--- config.mk ---
export PLATFORM = ihp-sg13g2
export DESIGN_NAME = chan_wr_ctl_flat
export DESIGN_NICKNAME = d
export VERILOG_FILES = /design/src/rtl/chan_wr_pkg.sv /design/src/rtl/chan_wr_ctl_if.sv /design/src/rtl/chan_lane_seq.sv /design/src/rtl/chan_wr_ctl.sv /design/src/flat_wrapper.sv
export SDC_FILE = /design/constraint.sdc
export NUM_CORES = 1
export LEC_CHECK = 0
export BUFFER_PORTS_ARGS = -buffer_cell sg13g2_buf_2
export CELL_PAD_IN_SITES_DETAIL_PLACEMENT = 0
export CELL_PAD_IN_SITES_GLOBAL_PLACEMENT = 2
export CORE_ASPECT_RATIO = 0.7
export CORE_MARGIN = 25
export CORE_UTILIZATION = 30
export DETAILED_ROUTE_END_ITERATION = 8
export PLACE_DENSITY = 0.8
export SLEW_MARGIN = 5
export SYNTH_ARGS = -nofsm -noshare
export SYNTH_HDL_FRONTEND = slang
export SYNTH_SLANG_ARGS = --single-unit
--- constraint.sdc ---
create_clock -name clk_i -period 1.25 [get_ports clk_i]
set_clock_uncertainty 0.15 [all_clocks]
set_input_delay 0.0625 -clock clk_i [delete_from_list [all_inputs] [get_ports clk_i]]
set_output_delay 0.0625 -clock clk_i [all_outputs]
set_load 0.01 [all_outputs]
--- src/rtl/chan_wr_pkg.sv ---
// Shared types for the SPI command/data router: command opcodes, FSM states
// and err_o bit positions.
package chan_wr_pkg;

  typedef enum logic [7:0] {
    CmdConfWr  = 8'h2a,
    CmdAddrWr  = 8'h2b,
    CmdDataWr  = 8'h2c,
    CmdConfRd  = 8'h2d,
    CmdChanSel = 8'h2e
  } cmd_t;

  typedef enum logic [2:0] {
    StIdle,
    StConfWr,
    StConfRd,
    StChanSel,
    StAddrWr,
    StDataWr,
    StFull
  } state_t;

  localparam int unsigned ErrCmd = 0;
  localparam int unsigned ErrSel = 1;
  localparam int unsigned ErrOvf = 2;

endpackage

--- src/rtl/chan_wr_ctl_if.sv ---
// Byte-stream, register-file and pixel-RAM signals of the router. The master side
// owns the SPI byte stream and the configuration registers; the slave is the router.
interface chan_wr_ctl_if #(
  parameter int unsigned CHAN_NUM = 16,
  parameter int unsigned ADDR_W   = 8,
  parameter int unsigned BPP      = 3,
  parameter int unsigned REG_NUM  = 8
);
  localparam int unsigned CW = $clog2(CHAN_NUM);
  localparam int unsigned RW = $clog2(REG_NUM);

  logic                dc_i;
  logic                spi_byte_vld_i;
  logic [7:0]          spi_byte_data_i;
  logic [ADDR_W-1:0]   reg_chan_len_i;
  logic [CW-1:0]       reg_chan_cnt_i;
  logic [RW-1:0]       reg_rd_addr_o;
  logic                reg_wr_en_o;
  logic [RW-1:0]       reg_wr_addr_o;
  logic [CHAN_NUM-1:0] ram_wr_en_o;
  logic [ADDR_W-1:0]   ram_wr_addr_o;
  logic [BPP:0]        ram_wr_byte_en_o;
  logic                ram_wr_done_o;
  logic [2:0]          err_o;

  modport master (
    output dc_i, spi_byte_vld_i, spi_byte_data_i, reg_chan_len_i, reg_chan_cnt_i,
    input  reg_rd_addr_o, reg_wr_en_o, reg_wr_addr_o, ram_wr_en_o, ram_wr_addr_o,
           ram_wr_byte_en_o, ram_wr_done_o, err_o
  );

  modport slave (
    input  dc_i, spi_byte_vld_i, spi_byte_data_i, reg_chan_len_i, reg_chan_cnt_i,
    output reg_rd_addr_o, reg_wr_en_o, reg_wr_addr_o, ram_wr_en_o, ram_wr_addr_o,
           ram_wr_byte_en_o, ram_wr_done_o, err_o
  );

endinterface

--- src/rtl/chan_lane_seq.sv ---
// Pixel address, colour-lane rotation and channel counter for one frame.
// Geometry is captured on load_i and held until the next load.
module chan_lane_seq #(
  parameter int unsigned ADDR_W = 8,
  parameter int unsigned BPP    = 3,
  parameter int unsigned CW     = 4
) (
  input  logic              clk_i,
  input  logic              rst_n_i,
  input  logic              clr_i,
  input  logic              load_i,
  input  logic              step_i,
  input  logic              addr_mode_i,
  input  logic [CW-1:0]     start_chan_i,
  input  logic [CW-1:0]     last_i,
  input  logic [ADDR_W-1:0] len_i,
  output logic [ADDR_W-1:0] addr_o,
  output logic [BPP-1:0]    lane_o,
  output logic [CW-1:0]     chan_o,
  output logic              pix_done_o,
  output logic              frame_done_o
);

  localparam logic [BPP-1:0] LaneFirst = {1'b1, {(BPP-1){1'b0}}};

  logic [ADDR_W-1:0] addr_q, addr_d, len_q, len_d;
  logic [BPP-1:0]    lane_q, lane_d;
  logic [CW-1:0]     chan_q, chan_d, last_q, last_d;
  logic              pix_last;

  // Address mode carries one byte per pixel, so every byte ends a pixel.
  assign pix_last     = addr_mode_i | lane_q[0];
  assign pix_done_o   = step_i & pix_last & (addr_q == len_q);
  assign frame_done_o = pix_done_o & (chan_q == last_q);

  assign addr_o = addr_q;
  assign lane_o = lane_q;
  assign chan_o = chan_q;

  always_comb begin
    addr_d = addr_q;
    lane_d = lane_q;
    chan_d = chan_q;
    len_d  = len_q;
    last_d = last_q;
    if (clr_i) begin
      addr_d = '0;
      lane_d = LaneFirst;
      if (load_i) begin
        len_d  = len_i;
        last_d = last_i;
        chan_d = start_chan_i;
      end
    end else if (step_i) begin
      if (!addr_mode_i) begin
        lane_d = {lane_q[0], lane_q[BPP-1:1]};
      end
      if (pix_last) begin
        if (addr_q == len_q) begin
          addr_d = '0;
          chan_d = chan_q + CW'(1);
        end else begin
          addr_d = addr_q + ADDR_W'(1);
        end
      end
    end
  end

  always_ff @(posedge clk_i or negedge rst_n_i) begin
    if (!rst_n_i) begin
      addr_q <= '0;
      lane_q <= LaneFirst;
      chan_q <= '0;
      len_q  <= '0;
      last_q <= '0;
    end else begin
      addr_q <= addr_d;
      lane_q <= lane_d;
      chan_q <= chan_d;
      len_q  <= len_d;
      last_q <= last_d;
    end
  end

endmodule

--- src/rtl/chan_wr_ctl.sv ---
// SPI command/data router: decodes command bytes, steers data bytes to the config
// register file or the per-channel pixel RAMs, and flags command/select/overflow errors.
module chan_wr_ctl
  import chan_wr_pkg::*;
#(
  parameter int unsigned CHAN_NUM = 16,
  parameter int unsigned ADDR_W   = 8,
  parameter int unsigned BPP      = 3,
  parameter int unsigned REG_NUM  = 8
) (
  input logic          clk_i,
  input logic          rst_n_i,
  chan_wr_ctl_if.slave bus_io
);

  localparam int unsigned CW = $clog2(CHAN_NUM);
  localparam int unsigned RW = $clog2(REG_NUM);

  state_t            state_q, state_d;
  logic [CW-1:0]     start_chan_q, start_chan_d;
  logic [RW-1:0]     wr_ptr_q, wr_ptr_d, rd_ptr_q, rd_ptr_d;
  logic              cmd_vld, data_vld, cmd_acc, frame_load, step;
  logic              reg_wen, ram_done, pix_done, frame_done;
  logic [CHAN_NUM-1:0] ram_en;
  logic [BPP:0]      byte_en;
  logic [2:0]        err;
  logic [ADDR_W-1:0] pix_addr;
  logic [BPP-1:0]    lane;
  logic [CW-1:0]     chan;

  assign cmd_vld  = bus_io.spi_byte_vld_i & ~bus_io.dc_i;
  assign data_vld = bus_io.spi_byte_vld_i & bus_io.dc_i;
  assign step     = data_vld & ((state_q == StAddrWr) | (state_q == StDataWr));

  chan_lane_seq #(
    .ADDR_W(ADDR_W),
    .BPP   (BPP),
    .CW    (CW)
  ) u_seq (
    .clk_i       (clk_i),
    .rst_n_i     (rst_n_i),
    .clr_i       (cmd_acc),
    .load_i      (frame_load),
    .step_i      (step),
    .addr_mode_i (state_q == StAddrWr),
    .start_chan_i(start_chan_q),
    .last_i      (bus_io.reg_chan_cnt_i),
    .len_i       (bus_io.reg_chan_len_i),
    .addr_o      (pix_addr),
    .lane_o      (lane),
    .chan_o      (chan),
    .pix_done_o  (pix_done),
    .frame_done_o(frame_done)
  );

  always_comb begin
    state_d      = state_q;
    start_chan_d = start_chan_q;
    wr_ptr_d     = wr_ptr_q;
    rd_ptr_d     = rd_ptr_q;
    cmd_acc      = 1'b0;
    frame_load   = 1'b0;
    reg_wen      = 1'b0;
    ram_en       = '0;
    ram_done     = 1'b0;
    err          = '0;
    if (cmd_vld) begin
      cmd_acc = 1'b1;
      case (bus_io.spi_byte_data_i)
        CmdConfWr:  state_d = StConfWr;
        CmdConfRd:  state_d = StConfRd;
        CmdChanSel: state_d = StChanSel;
        CmdAddrWr: begin
          state_d    = StAddrWr;
          frame_load = 1'b1;
        end
        CmdDataWr: begin
          state_d    = StDataWr;
          frame_load = 1'b1;
        end
        default: begin
          cmd_acc     = 1'b0;
          state_d     = StIdle;
          err[ErrCmd] = 1'b1;
        end
      endcase
      if (cmd_acc) begin
        wr_ptr_d = '0;
        rd_ptr_d = '0;
      end
    end else if (data_vld) begin
      unique case (state_q)
        StConfWr: begin
          reg_wen  = 1'b1;
          wr_ptr_d = wr_ptr_q + RW'(1);
        end
        StConfRd: rd_ptr_d = rd_ptr_q + RW'(1);
        StChanSel: begin
          if (bus_io.spi_byte_data_i <= 8'(bus_io.reg_chan_cnt_i)) begin
            start_chan_d = bus_io.spi_byte_data_i[CW-1:0];
          end else begin
            err[ErrSel] = 1'b1;
          end
          state_d = StIdle;
        end
        StAddrWr, StDataWr: begin
          ram_en = {{(CHAN_NUM-1){1'b0}}, 1'b1} << chan;
          if (pix_done && frame_done) begin
            ram_done = 1'b1;
            state_d  = StFull;
          end
        end
        StFull:  err[ErrOvf] = 1'b1;
        default: ;
      endcase
    end
  end

  always_comb begin
    byte_en = '0;
    if (state_q == StAddrWr) begin
      byte_en = {1'b1, {BPP{1'b0}}};
    end else if (state_q == StDataWr) begin
      byte_en = {1'b0, lane};
    end
  end

  always_ff @(posedge clk_i or negedge rst_n_i) begin
    if (!rst_n_i) begin
      state_q      <= StIdle;
      start_chan_q <= '0;
      wr_ptr_q     <= '0;
      rd_ptr_q     <= '0;
    end else begin
      state_q      <= state_d;
      start_chan_q <= start_chan_d;
      wr_ptr_q     <= wr_ptr_d;
      rd_ptr_q     <= rd_ptr_d;
    end
  end

  assign bus_io.reg_rd_addr_o    = rd_ptr_q;
  assign bus_io.reg_wr_en_o      = reg_wen;
  assign bus_io.reg_wr_addr_o    = wr_ptr_q;
  assign bus_io.ram_wr_en_o      = ram_en;
  assign bus_io.ram_wr_addr_o    = pix_addr;
  assign bus_io.ram_wr_byte_en_o = byte_en;
  assign bus_io.ram_wr_done_o    = ram_done;
  assign bus_io.err_o            = err;

endmodule
--- src/flat_wrapper.sv ---
// flat-port wrapper written by rule: the top's interface ports become plain ports
module chan_wr_ctl_flat import chan_wr_pkg::*;
#(
  parameter int unsigned CHAN_NUM = 16,
  parameter int unsigned ADDR_W   = 8,
  parameter int unsigned BPP      = 3,
  parameter int unsigned REG_NUM  = 8
)
  (clk_i, rst_n_i, bus_io_dc_i, bus_io_spi_byte_vld_i, bus_io_spi_byte_data_i, bus_io_reg_chan_len_i, bus_io_reg_chan_cnt_i, bus_io_reg_rd_addr_o, bus_io_reg_wr_en_o, bus_io_reg_wr_addr_o, bus_io_ram_wr_en_o, bus_io_ram_wr_addr_o, bus_io_ram_wr_byte_en_o, bus_io_ram_wr_done_o, bus_io_err_o);
  chan_wr_ctl_if #(.CHAN_NUM(CHAN_NUM), .ADDR_W(ADDR_W), .BPP(BPP), .REG_NUM(REG_NUM)) bus_io_i ();
  input logic clk_i;
  input logic rst_n_i;
  input wire logic [$bits(bus_io_i.dc_i)-1:0] bus_io_dc_i;
  input wire logic [$bits(bus_io_i.spi_byte_vld_i)-1:0] bus_io_spi_byte_vld_i;
  input wire logic [$bits(bus_io_i.spi_byte_data_i)-1:0] bus_io_spi_byte_data_i;
  input wire logic [$bits(bus_io_i.reg_chan_len_i)-1:0] bus_io_reg_chan_len_i;
  input wire logic [$bits(bus_io_i.reg_chan_cnt_i)-1:0] bus_io_reg_chan_cnt_i;
  output wire logic [$bits(bus_io_i.reg_rd_addr_o)-1:0] bus_io_reg_rd_addr_o;
  output wire logic [$bits(bus_io_i.reg_wr_en_o)-1:0] bus_io_reg_wr_en_o;
  output wire logic [$bits(bus_io_i.reg_wr_addr_o)-1:0] bus_io_reg_wr_addr_o;
  output wire logic [$bits(bus_io_i.ram_wr_en_o)-1:0] bus_io_ram_wr_en_o;
  output wire logic [$bits(bus_io_i.ram_wr_addr_o)-1:0] bus_io_ram_wr_addr_o;
  output wire logic [$bits(bus_io_i.ram_wr_byte_en_o)-1:0] bus_io_ram_wr_byte_en_o;
  output wire logic [$bits(bus_io_i.ram_wr_done_o)-1:0] bus_io_ram_wr_done_o;
  output wire logic [$bits(bus_io_i.err_o)-1:0] bus_io_err_o;
  assign bus_io_i.dc_i = bus_io_dc_i;
  assign bus_io_i.spi_byte_vld_i = bus_io_spi_byte_vld_i;
  assign bus_io_i.spi_byte_data_i = bus_io_spi_byte_data_i;
  assign bus_io_i.reg_chan_len_i = bus_io_reg_chan_len_i;
  assign bus_io_i.reg_chan_cnt_i = bus_io_reg_chan_cnt_i;
  assign bus_io_reg_rd_addr_o = bus_io_i.reg_rd_addr_o;
  assign bus_io_reg_wr_en_o = bus_io_i.reg_wr_en_o;
  assign bus_io_reg_wr_addr_o = bus_io_i.reg_wr_addr_o;
  assign bus_io_ram_wr_en_o = bus_io_i.ram_wr_en_o;
  assign bus_io_ram_wr_addr_o = bus_io_i.ram_wr_addr_o;
  assign bus_io_ram_wr_byte_en_o = bus_io_i.ram_wr_byte_en_o;
  assign bus_io_ram_wr_done_o = bus_io_i.ram_wr_done_o;
  assign bus_io_err_o = bus_io_i.err_o;
  chan_wr_ctl #(.CHAN_NUM(CHAN_NUM), .ADDR_W(ADDR_W), .BPP(BPP), .REG_NUM(REG_NUM)) u_core (.clk_i(clk_i), .rst_n_i(rst_n_i), .bus_io(bus_io_i));
endmodule
Word-level counts from Yosys, hierarchy flattened
Index checks and enable logic that the tools add are counted.
Word-level totals
  bits in registers: 40
  input bits: 24
  output and inout port bits: 39
  logic and storage cells: 109
Operators by class
  $add $sub $neg: 4
  order comparisons: 1
  equal/unequal tests: 17
  shift operators: 1
  mux-type cells: 48
  bitwise logic cells: 10
  reductions and logical operators: 19
Operators with widths (number)
  $mux 16: 3
  $mux 3: 14
  $eq 8x6->1 const B: 5
  $mux 8: 4
  $mux 4: 6
  $mux 1: 17
  $shl 1x4->16 const A: 1
  $pmux 3 s5: 1
  $reduce_bool 2->1: 6
  $eq 3x3->1 const B: 3
  $reduce_and 3->1: 3
  $add 8x1->8 const B: 1
  $eq 8x8->1: 1
  $le 8x4->1: 1
  $reduce_and 4->1: 2
  $add 3x1->3 const B: 2
  $and 1x1->1: 6
  $eq 3x2->1 const B: 2
  $pmux 3 s2: 1
  $reduce_and 2->1: 3
  $reduce_or 5->1: 1
  $add 4x1->4 const B: 1
  $eq 4x4->1: 1
  $mux 2: 2
  other kinds (9): 13

Logic depth before layout (Yosys ltp)
Gate-level depths: netlist of run 1.
  depth in word-level cells: 11
  gate-level depth with buffers: 7
  mapped depth without buffers: 6

Hierarchy
A second synthesis of run 1 with hierarchy kept.
Second synthesis, totals
  cell total of the unflattened synthesis: 278
  area total of the unflattened synthesis: 4390.6 um^2
Modules (own cells, without submodules)
  chan_lane_seq: instances 1, cells each 147, area an instance 2656.1 um^2, sequential area each 1322.7 um^2
  chan_wr_ctl: instances 1, cells each 131, area an instance 1734.6 um^2, sequential area each 636.9 um^2

Least setup slack after synthesis of run 1
No wires, ideal clock.
  path type: register to register
  start point: register u_core.u_seq.addr_q[2] (netlist: u_core.u_seq.addr_o[2])
  end point: register u_core.u_seq.chan_q[3] (netlist: u_core.u_seq.chan_o[3])
  setup time: 0.123 ns
  arrival time: 1.087 ns
  data required time: 0.977 ns
  slack: -0.110 ns
  cell stages (with the launch flop): 7
  path buffers: 0
  clock period less this slack: 1.360 ns
  path through: dfrbpq_1 xnor2_1 nand4_1 nor2_2 and2_2 nor2b_2 o21ai_1
On the way
  cells in the longest elaborated chain, start to end: 3
RTL lines
  from (decl): RTL line chan_lane_seq.sv:26  | logic [ADDR_W-1:0] addr_q, addr_d, len_q, len_d;
  from (signal assigned): RTL line chan_lane_seq.sv:77  | addr_q <= addr_d;
  $eq 8x8->1: RTL line chan_lane_seq.sv:59  | if (addr_q == len_q) begin
  $reduce_bool 2->1 (no source line)
  $reduce_and 4->1 (no source line)
  to (signal assigned): RTL line chan_lane_seq.sv:79  | chan_q <= chan_d;
  to (decl): RTL line chan_lane_seq.sv:28  | logic [CW-1:0] chan_q, chan_d, last_q, last_d;
No other way between the ends.
A chain may end at the register's enable or synchronous reset.

Worst setup path in the final report of run 1
  start point: register u_core.state_q[1]
  end point: output bus_io_ram_wr_en_o[1]
On the way
  cells in the longest elaborated chain, start to end: 5
  elaborated cells between the ends (all ways): 6
  classes of those cells: 2 x eq/ne; 3 x mux; 1 x reduce/logical
RTL lines
  from (decl): RTL line chan_wr_ctl.sv:19  | state_t state_q, state_d;
  from (signal assigned): RTL line chan_wr_ctl.sv:130  | state_q <= StIdle;
  from (signal assigned): RTL line chan_wr_ctl.sv:135  | state_q <= state_d;
  $eq 3x3->1: RTL line chan_wr_ctl.sv:92  | unique case (state_q)
  $reduce_or 2->1 (*): RTL line chan_wr_ctl.sv:92
  $mux 16 (*): RTL line chan_wr_ctl.sv:92
  $mux 16 (*): RTL line chan_wr_ctl.sv:91  | end else if (data_vld) begin
  $mux 16 (*): RTL line chan_wr_ctl.sv:67  | if (cmd_vld) begin
  to (decl): RTL line flat_wrapper.sv:21  | output wire logic [$bits(bus_io_i.ram_wr_en_o)-1:0] bus_io_ram_wr_en_o;
Every way passes the cells marked *; elsewhere a longest branch is shown, timed or not.

==> summary.txt, run 1 <==
Status: finished with violations
Failing checks: setup timing
Gp weighted congestion: 0.522
Unrepaired setup endpoints after global routing: yes
Worst Path Required: 1.04 ns
Setup CP Type: register to output pin
Core Box Area: 13400 um^2
CTS tree: built
Starting Density: 0.317
Synthesized Nets: 283
Vias after detailed routing: 2221
FP Rows: 25
CP max FO: 5
Global-route wire length before repair: 15700 um
GRT Util Overall: 0.0483
Syn-to-layout area delta: 38.4%
Leakage: 499 nW
Worst Setup SP: u_core.state_q[1]
Number of port buffers: 62
Warnings, synthesis: 1
Syn_area_per_cell: 16.4 um^2
Top post-synthesis cells by area: dfrbpq_1 (46%), mux2_1 (8.6%), nor2_1 (5.6%)
Cell area after synthesis: 4240 um^2
DIE HEIGHT: 149 um
Pre-antenna DRT Iters: 4
Setup-failing EPs final: 10
ANT cells: 0
Clock Sinks: 40
Nets: 425
#FFs+latches synth: 40
Metal3 WL: 5340 um
Power per cell area: 551 nW/um^2
Sequential area share after synthesis: 0.462
CTS H-tree depth: 3
Worst setup margin: -0.0416 ns
Design Area, Final: 5870 um^2
Hold Crit Start: bus_io_spi_byte_data_i[0]
Hold/Removal Path Class: input pin to register
I/O pin cnt: 63
Final Core Density: 0.439
Reg2reg start: u_core.state_q[1]
Largest area contributor in the netlist: dfrbpq_1
Worst Max-Slew Pin Slew: 0.240 ns
Tap cells: 0
Share of layout cells above drive strength 1: 0.313
Die extent in x: 192 um
Top cell type's share of synthesized area: 0.462
Final worst path period share: 1.03
Cells after Synth: 259
Crit path time final: 1.29 ns
Max Used Layer: Metal4
Rel. slew slack: 0.904
Placed Area: 5110 um^2
Wirelength per Cell: 25.1 um
Final Max Slew Viols: 0
Primary FF master, synth: dfrbpq_1
Max cap viols: 0
Crit. End Element: output pin
Fill cells: 850
Max Clk Rate: 0.774 GHz
Starting DRT DRC Count: 111
Hold Fails Final Rpt: 0
DRT Wirelength: 10200 um
WL Metal4: 14 um
Total grt overflow: 0
Largest net degree at the start of global routing: 9
Max-fanout violation count: 0
Clock Latency Late Sink: 0.17 ns
Longest Clk Path Bufs: 2
Worst path arrival time: 1.08 ns
Die area: 28700 um^2
Clock-pin slew on the worst setup and hold paths: 0.03 ns
Startpoint types: register
CTS root buffer: buf_8
Synth cell types: 34
Routed vias/inst: 5.47
Initial antenna violation count: 0
DRC: 0
Vias in the first global route: 2444
Worst VDD drop: 14.6 mV
TritonCTS Buffers: 9
DRT Metal2 WL: 4820 um
Post-route ant nets: 0
Final HPWL DP: 8170 um
[area by class of cell]
| cell class | instances | area [um^2] | share of cell area |
|---|---|---|---|
| multi-input cells | 203 | 2220 | 0.379 |
| inverters | 9 | 49.0 | 0.00835 |
| flip-flops and latches | 40 | 1980 | 0.337 |
| repair buffers | 138 | 1360 | 0.231 |
| clock buffers | 16 | 263 | 0.0448 |
[timing repair]
action                                 4_1_cts  5_1_grt
hold buffers                                18        0
endpoints found under the hold margin       20        0
resized for setup                           11       17
setup endpoints to repair                   24       43
pin swaps                                    9       15
setup buffers                                8        6
[cells in the mapped netlist, drive strengths merged (8+ instances only)]
cell and n:
a21oi 11, a22oi 9, and2 8, dfrbpq 40, inv 9, mux2 20
nand2 21, nor2 35, nor2b 14, nor3 15, o21ai 19, xnor2 12
[final timing paths]
| path | slack [ns] | cells past startpoint | to |
|---|---|---|---|
| worst max-delay path | -0.04 | 6 | bus_io_ram_wr_en_o[1] |
| worst min-delay path | 0.04 | 4 | u_core.state_q[0] |
| worst max register to register | 0 | 8 | u_core.u_seq.addr_o[6] |
| worst min register to register | 0.16 | 1 | u_core.bus_io.reg_wr_addr_o[2] |
| max in group asynchronous | 0.25 | 4 | u_core.u_seq.lane_o[2] |
| min in group asynchronous | 0.34 | 2 | u_core.u_seq.addr_o[7] |
[metrics by stage]
step                      power, W  std cells  setup TNS [ns]  hold slack, ns  setup WS, ns
after floorplan            0.00210        259          -0.202         0.00951       -0.0629
after global placement     0.00226        359          -0.126           0.110       -0.0283
after global routing       0.00335        406           -2.99          0.0441        -0.148
final                      0.00323        406          -0.193          0.0410       -0.0416
after detailed placement   0.00227        359          -0.222           0.106       -0.0535
after CTS                  0.00325        401          -0.417          0.0173       -0.0539
[placed cells by master, fill, tap and decap left out, drive strengths merged]
cell / synthesis / final
a21oi: 11 / 11
a221oi: 1 / 1
a22oi: 9 / 9
and2: 8 / 8
and3: 3 / 3
and4: 2 / 2
buf: 7 / 136
dfrbpq: 40 / 40
dlygate4sd3: 0 / 18
inv: 9 / 9
mux2: 20 / 20
nand2: 21 / 21
nand2b: 7 / 7
nand3: 5 / 5
nand3b: 4 / 4
nand4: 7 / 7
nor2: 35 / 35
nor2b: 14 / 14
nor3: 15 / 15
nor4: 3 / 3
o21ai: 19 / 19
or2: 2 / 2
or3: 1 / 1
xnor2: 12 / 12
xor2: 4 / 4
[critical path, cell delays in order, from the launching register on]
cell and delay, ns:
dfrbpq_1 0.17, nand2b_2 0.11, buf_2 0.10, or2_1 0.14
nor3_2 0.14, nor2b_1 0.14, buf_2 0.10
[cells by family (layout without fill, tap and decap cells)]
family / count (synthesis) / in the layout / synth area share
mux: 20 / 20 / 0.0856
simple gates: 127 / 127 / 0.272
compound gates: 40 / 40 / 0.0906
buf+inv: 16 / 163 / 0.0351
flops: 40 / 40 / 0.462
xor+xnor: 16 / 16 / 0.0548
[routing by layer]
| layer | up-vias | GRT usage |
|---|---|---|
| Metal1 | 1218 | - |
| Metal4 | 0 | 0 |
| Metal2 | 999 | 0.100 |
| Metal5 | - | 0 |
| Metal3 | 4 | 0.0931 |
[report_power, final]
part / internal [W] / total, W / switching [W]
combinational: 0.000198 / 0.000379 / 0.000181
clock: 0.000591 / 0.000940 / 0.000348
sequential: 0.00186 / 0.00191 / 0.0000518
total: 0.00265 / 0.00323 / 0.000580
[flip-flops by register name (all words and copies together), names as in the netlist]
signal / flops
u_core.bus_io.reg_rd_addr_o: 3
u_core.bus_io.reg_wr_addr_o: 3
u_core.state_q: 3
u_core.u_seq.len_q: 8
u_core.u_seq.addr_o: 8
u_core.u_seq.chan_o: 4
u_core.start_chan_q: 4
u_core.u_seq.last_q: 4
u_core.u_seq.lane_o: 3
(Power assumes the default switching activity.)
==> run 2: changes to the inputs <==
- CORE_UTILIZATION: 30 -> 32
- PLACE_DENSITY: 0.8 -> 0.84
- RECOVER_POWER: not set -> 25
==> summary.txt, run 2 (synthesis results as in run 1) <==
Number of port buffers: 62 (unchanged)
Metal3 WL: 5220 um (-2.2%)
Commonest non-fill, non-tap cell in the layout: buf_2
Starting Density: 0.328 (+0.0111)
CTS H-tree depth: 3 (unchanged)
Gp weighted congestion: 0.509 (-2.5%)
Clock-pin slew on the worst setup and hold paths: 0.04 ns (about the same)
CTS root buffer: buf_4
Crit path time final: 1.35 ns (+0.0557 ns)
CTS tree: built
Startpoint types: register
Status: finished with violations
Vias in the first global route: 2461 (+0.70%)
Net Sw Power: 0.000538 W (-7.3%)
Design Area, Final: 5970 um^2 (+1.8%)
Worst Max-Slew Pin Slew: 0.221 ns (-0.0190 ns)
Syn-to-layout area delta: 40.9%
I/O pin cnt: 63 (unchanged)
Pre-antenna DRT Iters: 4 (unchanged)
Max-fanout violation count: 0 (unchanged)
Reg power frac: 0.653 (+0.061)
Starting DRT DRC Count: 118 (+6.3%)
WL Metal4: 20 um (+43%)
Int Power: 0.00238 W (-10%)
Commonest cells after routing, fill and taps aside: buf_2 (69), buf_1 (65), nor2_1 (26)
Largest net degree at the start of global routing: 9 (unchanged)
Share of layout cells above drive strength 1: 0.329 (+0.0158)
Leakage: 467 nW (-6.4%)
Hold/Removal Path Class: input pin to register
Total grt overflow: 0 (unchanged)
Initial antenna violation count: 0 (unchanged)
Routed vias/inst: 5.39 (-1.4%)
Failing checks: setup timing
DRT Wirelength: 10300 um (+1.1%)
TritonCTS Buffers: 9 (unchanged)
Rel. slew slack: 0.912 (+0.00759)
Placed insts: 364 (+1.4%)
FP Rows: 25 (unchanged)
Clk pwr share: 0.211 (-0.080)
Placed Area: 5130 um^2 (+0.50%)
Logic pwr share: 0.136 (+0.019)
Core Box Area: 12900 um^2 (-3.4%)
Die extent in x: 188 um (-2.3%)
Clock Sinks: 40 (unchanged)
Setup-failing EPs final: 25 (+15)
Worst setup margin: -0.0973 ns (-0.0557 ns)
GRT Util Overall: 0.0505 (+0.00220)
DRC: 0 (unchanged)
DIE HEIGHT: 146 um (-2.1%)
Switch share: 0.184 (+0.00447)
Final Core Density: 0.462 (+0.0235)
Wirelength per Cell: 24.5 um (-2.3%)
Max Clk Rate: 0.742 GHz (-4.1%)
ANT cells: 0 (unchanged)
Nets: 440 (+3.5%)
Vias after detailed routing: 2265 (+2.0%)
Tap cells: 0 (unchanged)
Max cap viols: 0 (unchanged)
Final Max Slew Viols: 0 (unchanged)
Unrepaired setup endpoints after global routing: yes
Crit. End Element: output pin
Worst VDD drop: 4.53 mV (-69%)
Die area: 27400 um^2 (-4.4%)
Hold Fails Final Rpt: 0 (unchanged)
Layout Cells excl Fill: 420 (+3.4%)
Worst path arrival time: 1.13 ns (+0.05 ns)
Final worst path period share: 1.08 (+0.0446)
Post-route ant nets: 0 (unchanged)
Longest Clk Path Bufs: 2 (unchanged)
CP max FO: 3 (-2)
Final HPWL DP: 8060 um (-1.3%)
Clock Latency Late Sink: 0.23 ns (+0.06 ns)
Setup CP Type: register to output pin
DRT Metal2 WL: 5050 um (+4.6%)
Power per cell area: 489 nW/um^2 (-11%)
Global-route wire length before repair: 15900 um (+1.4%)
Worst Path Required: 1.04 ns (about the same)
==> run 2: changes by cell type in the layout (fill, tap and decap cells not counted), moves of 4 or more <==
cell	change
nor3_1	-4
buf_8	-8
buf_1	+18
dfrbpq_1	-5
nor3_2	+4
buf_2	-6
buf_4	+10
dfrbpq_2	+5
==> run 2: final timing paths <==
| path | from | to | slack, ns | depth (start not counted) |
|---|---|---|---|---|
| max | u_core.state_q[1] | bus_io_ram_wr_en_o[13] | -0.1 | 7 |
| min | bus_io_dc_i | u_core.state_q[2] | 0.03 | 4 |
| max reg2reg | u_core.u_seq.addr_o[0] | u_core.u_seq.chan_o[3] | -0.07 | 7 |
| min reg2reg | u_core.bus_io.reg_wr_addr_o[2] | u_core.bus_io.reg_wr_addr_o[2] | 0.15 | 1 |
| max in group asynchronous | rst_n_i | u_core.u_seq.len_q[0] | 0.27 | 3 |
| min in group asynchronous | rst_n_i | u_core.u_seq.addr_o[3] | 0.39 | 2 |
==> run 2: what timing repair did <==
item | CTS | global route
endpoints found under the setup margin | 30 | 43
gates resized for setup | 22 | 27
pin swaps | 14 | 23
cloned | 0 | 0
setup buffers | 15 | 15
hold buffers | 18 | 0
endpoints found under the hold margin | 20 | 0
==> run 2: per-layer routing <==
metal | global-route usage | share of wire | vias to the layer above
Metal4 | 0 | 0.0019 | 0
Metal3 | 0.0935 | 0.51 | 6
Metal1 | - | - | 1248
Metal2 | 0.110 | 0.49 | 1011
Metal5 | 0 | 0 | -
==> run 2: stage by stage <==
stage	power (W)	worst slack, ns	TNS (ns)	hold WS, ns
after floorplan	0.00210	-0.0629	-0.202	0.00951
after global placement	0.00226	-0.00727	-0.0241	0.115
after detailed placement	0.00227	-0.00923	-0.0383	0.112
after CTS	0.00292	-0.109	-1.38	0.0144
after global routing	0.00305	-0.242	-4.58	0.0225
final	0.00292	-0.0973	-1.20	0.0250
==> run 2: area by class of cell <==
type                    instances  area (um^2)
repair buffers                153         1480
multi-input cells             203         2280
fillers                       790         6950
clock buffers                  15          174
inverters                       9         50.8
flip-flops and latches         40         1990
==> run 2: critical path: stages (launching register included) <==
cell      delay, ns
dfrbpq_1       0.18
nand2b_2       0.13
nor2_2         0.06
buf_2          0.10
buf_1          0.07
nand3_1        0.15
nor2_1         0.11
buf_2          0.11
==> run 2: power by group through the flow <==
| stage | combinational, W | sequential, W | clock, W |
|---|---|---|---|
| floorplan | 0.000158 | 0.00194 | 0 |
| global route | 0.000440 | 0.00192 | 0.000690 |
| detailed placement | 0.000336 | 0.00193 | 0 |
| finish | 0.000399 | 0.00191 | 0.000617 |
| CTS | 0.000380 | 0.00191 | 0.000631 |
| global placement | 0.000333 | 0.00193 | 0 |
==> run 3: changes to the inputs <==
--- a/config.mk
+++ b/config.mk
@@ -7,2 +7,3 @@
 export LEC_CHECK = 0
+export ABC_CLOCK_PERIOD_IN_PS = 1250
 export BUFFER_PORTS_ARGS = -buffer_cell sg13g2_buf_2
==> constraint.sdc (replaced) <==
create_clock -name clk_i -period 1.25 [get_ports clk_i]
set_clock_uncertainty 0.15 [all_clocks]
set_input_delay 0.25 -clock clk_i [delete_from_list [all_inputs] [get_ports clk_i]]
set_output_delay 0.25 -clock clk_i [all_outputs]
set_load 0.01 [all_outputs]
==> summary.txt, run 3 (synthesis results as in run 1) <==
FP Rows: 25 (unchanged)
WHS Endpoint: u_core.u_seq.len_q[3]
Crit. End Element: output pin
Unrepaired setup endpoints after global routing: yes
Final HPWL DP: 8130 um (+0.88%)
Final Max Slew Viols: 0 (unchanged)
Commonest cells after routing, fill and taps aside: buf_2 (80), buf_1 (64), nor2_1 (25)
CTS H-tree depth: 3 (unchanged)
Share of layout cells above drive strength 1: 0.392 (+0.0634)
CP max FO: 4 (+1)
Placed insts: 392 (+7.7%)
Nets: 440 (unchanged)
I/O pin cnt: 63 (unchanged)
TritonCTS Buffers: 9 (unchanged)
Clock Sinks: 40 (unchanged)
Max-fanout violation count: 0 (unchanged)
DRT Wirelength: 10500 um (+2.0%)
Status: finished with violations
Hold Crit Start: bus_io_reg_chan_len_i[3]
Final worst path period share: 1.21 (+0.130)
CTS root buffer: buf_4
Die extent in x: 188 um (unchanged)
Core Box Area: 12900 um^2 (unchanged)
DIE HEIGHT: 146 um (unchanged)
Total grt overflow: 0 (unchanged)
Cts-stage hold buffer count: 0 (-18)
Startpoint types: register
Wirelength per Cell: 24.9 um (+1.8%)
Setup-failing EPs final: 33 (+32%)
Worst Max-Slew Pin Slew: 0.227 ns (+0.00674 ns)
Number of port buffers: 62 (unchanged)
Setup CP Type: register to output pin
Commonest non-fill, non-tap cell in the layout: buf_2
Hold/Removal Path Class: input pin to register
CTS tree: built
Failing checks: setup timing
Gp weighted congestion: 0.495 (-2.7%)
Die area: 27400 um^2 (unchanged)
ANT cells: 0 (unchanged)
Clock-pin slew on the worst setup and hold paths: 0.05 ns (about the same)
Rel. slew slack: 0.909 (-0.00269)
Worst VDD drop: 16.6 mV (+270%)
TNS Setup: -5.33 ns (-4.13 ns)
Crit path time final: 1.51 ns (+0.163 ns)
Initial antenna violation count: 0 (unchanged)
Starting Density: 0.328 (unchanged)
Reg2reg start: u_core.u_seq.addr_o[7]
Dpl ws: -0.228 ns (-0.219 ns)
Pre-antenna DRT Iters: 4 (unchanged)
Largest net degree at the start of global routing: 9 (unchanged)
Layout Cells excl Fill: 421 (+0.24%)
Starting DRT DRC Count: 123 (+4.2%)
DRC: 0 (unchanged)
Max Clk Rate: 0.662 GHz (-11%)
Tap cells: 0 (unchanged)
Worst path arrival time: 1.11 ns (-0.02 ns)
GRT Util Overall: 0.0508 (+0.000282)
Worst Path Required: 0.85 ns (-0.19 ns)
Vias after detailed routing: 2312 (+2.1%)
Hold Fails Final Rpt: 0 (unchanged)
Hold depth: 2 (-2)
Syn-to-layout area delta: 41.0% (about the same)
Max cap viols: 0 (unchanged)
Power per cell area: 494 nW/um^2 (+0.87%)
Routed vias/inst: 5.49 (+1.8%)
Post-route ant nets: 0 (unchanged)
R2r endpoint: u_core.u_seq.chan_o[1]
Longest Clk Path Bufs: 2 (unchanged)
Vias in the first global route: 2513 (+2.1%)
R2R Setup Slk: -0.15 ns (-0.08 ns)
Global-route wire length before repair: 16000 um (+0.95%)
Leakage: 462 nW (-1.0%)
Worst setup margin: -0.260 ns (-0.163 ns)
Reg2reg path depth: 8 (+1)
Clock Latency Late Sink: 0.24 ns (about the same)
-- run 3: critical path: stages, from the launching register on --
cell,delay (ns)
dfrbpq_1,0.18
nand2b_2,0.12
buf_1,0.08
or2_1,0.12
nor3_2,0.07
buf_2,0.11
nor2b_2,0.10
buf_2,0.09
-- run 3: metal layers --
layer	share of wire	vias to the layer above	global-route usage	routed length, um
Metal5	0	-	0	0
Metal4	0.0022	0	0	23
Metal3	0.48	6	0.0893	5010
Metal2	0.52	1052	0.117	5470
Metal1	-	1254	-	-
-- run 3: worst max-delay path by stage --
stage | from | to | slack (ns)
after floorplan | u_core.u_seq.addr_o[0] | u_core.u_seq.chan_o[3] | -0.06
after global placement | bus_io_spi_byte_vld_i | u_core.bus_io.reg_wr_addr_o[2] | -0.21
after detailed placement | bus_io_spi_byte_vld_i | u_core.u_seq.addr_o[7] | -0.23
after CTS | u_core.u_seq.len_q[3] | bus_io_ram_wr_done_o | -0.27
after global routing | u_core.u_seq.len_q[7] | bus_io_ram_wr_done_o | -0.38
final | u_core.state_q[1] | bus_io_ram_wr_en_o[2] | -0.26
-- run 3: power breakdown --
group / switching, W / internal, W
Combinational: 0.000190 / 0.000205
Clock: 0.000320 / 0.000327
Sequential: 0.0000505 / 0.00186
-- run 3: what timing repair did --
item	CTS	global route
cloned	0	0
endpoints found under the setup margin	38	51
setup buffers	6	11
gates resized for setup	19	47
pin swaps	13	18
-- run 3: cell type report --
type                    instances  area [um^2]
clock buffers                  16          181
repair buffers                153         1450
fillers                       814         6950
inverters                       9         54.4
multi-input cells             203         2300
flip-flops and latches         40         1990
-- run 3: through the flow --
step           utilization  hold WS [ns]  cell area [um^2]  total power, W
2_1_floorplan            -         0.141              4280         0.00210
3_3_place_gp         0.422         0.143              5460         0.00228
3_5_place_dp         0.422         0.138              5460         0.00229
4_1_cts              0.444        0.0446              5750         0.00293
5_1_grt              0.462        0.0314              5980         0.00307
6_report             0.462        0.0532              5980         0.00295
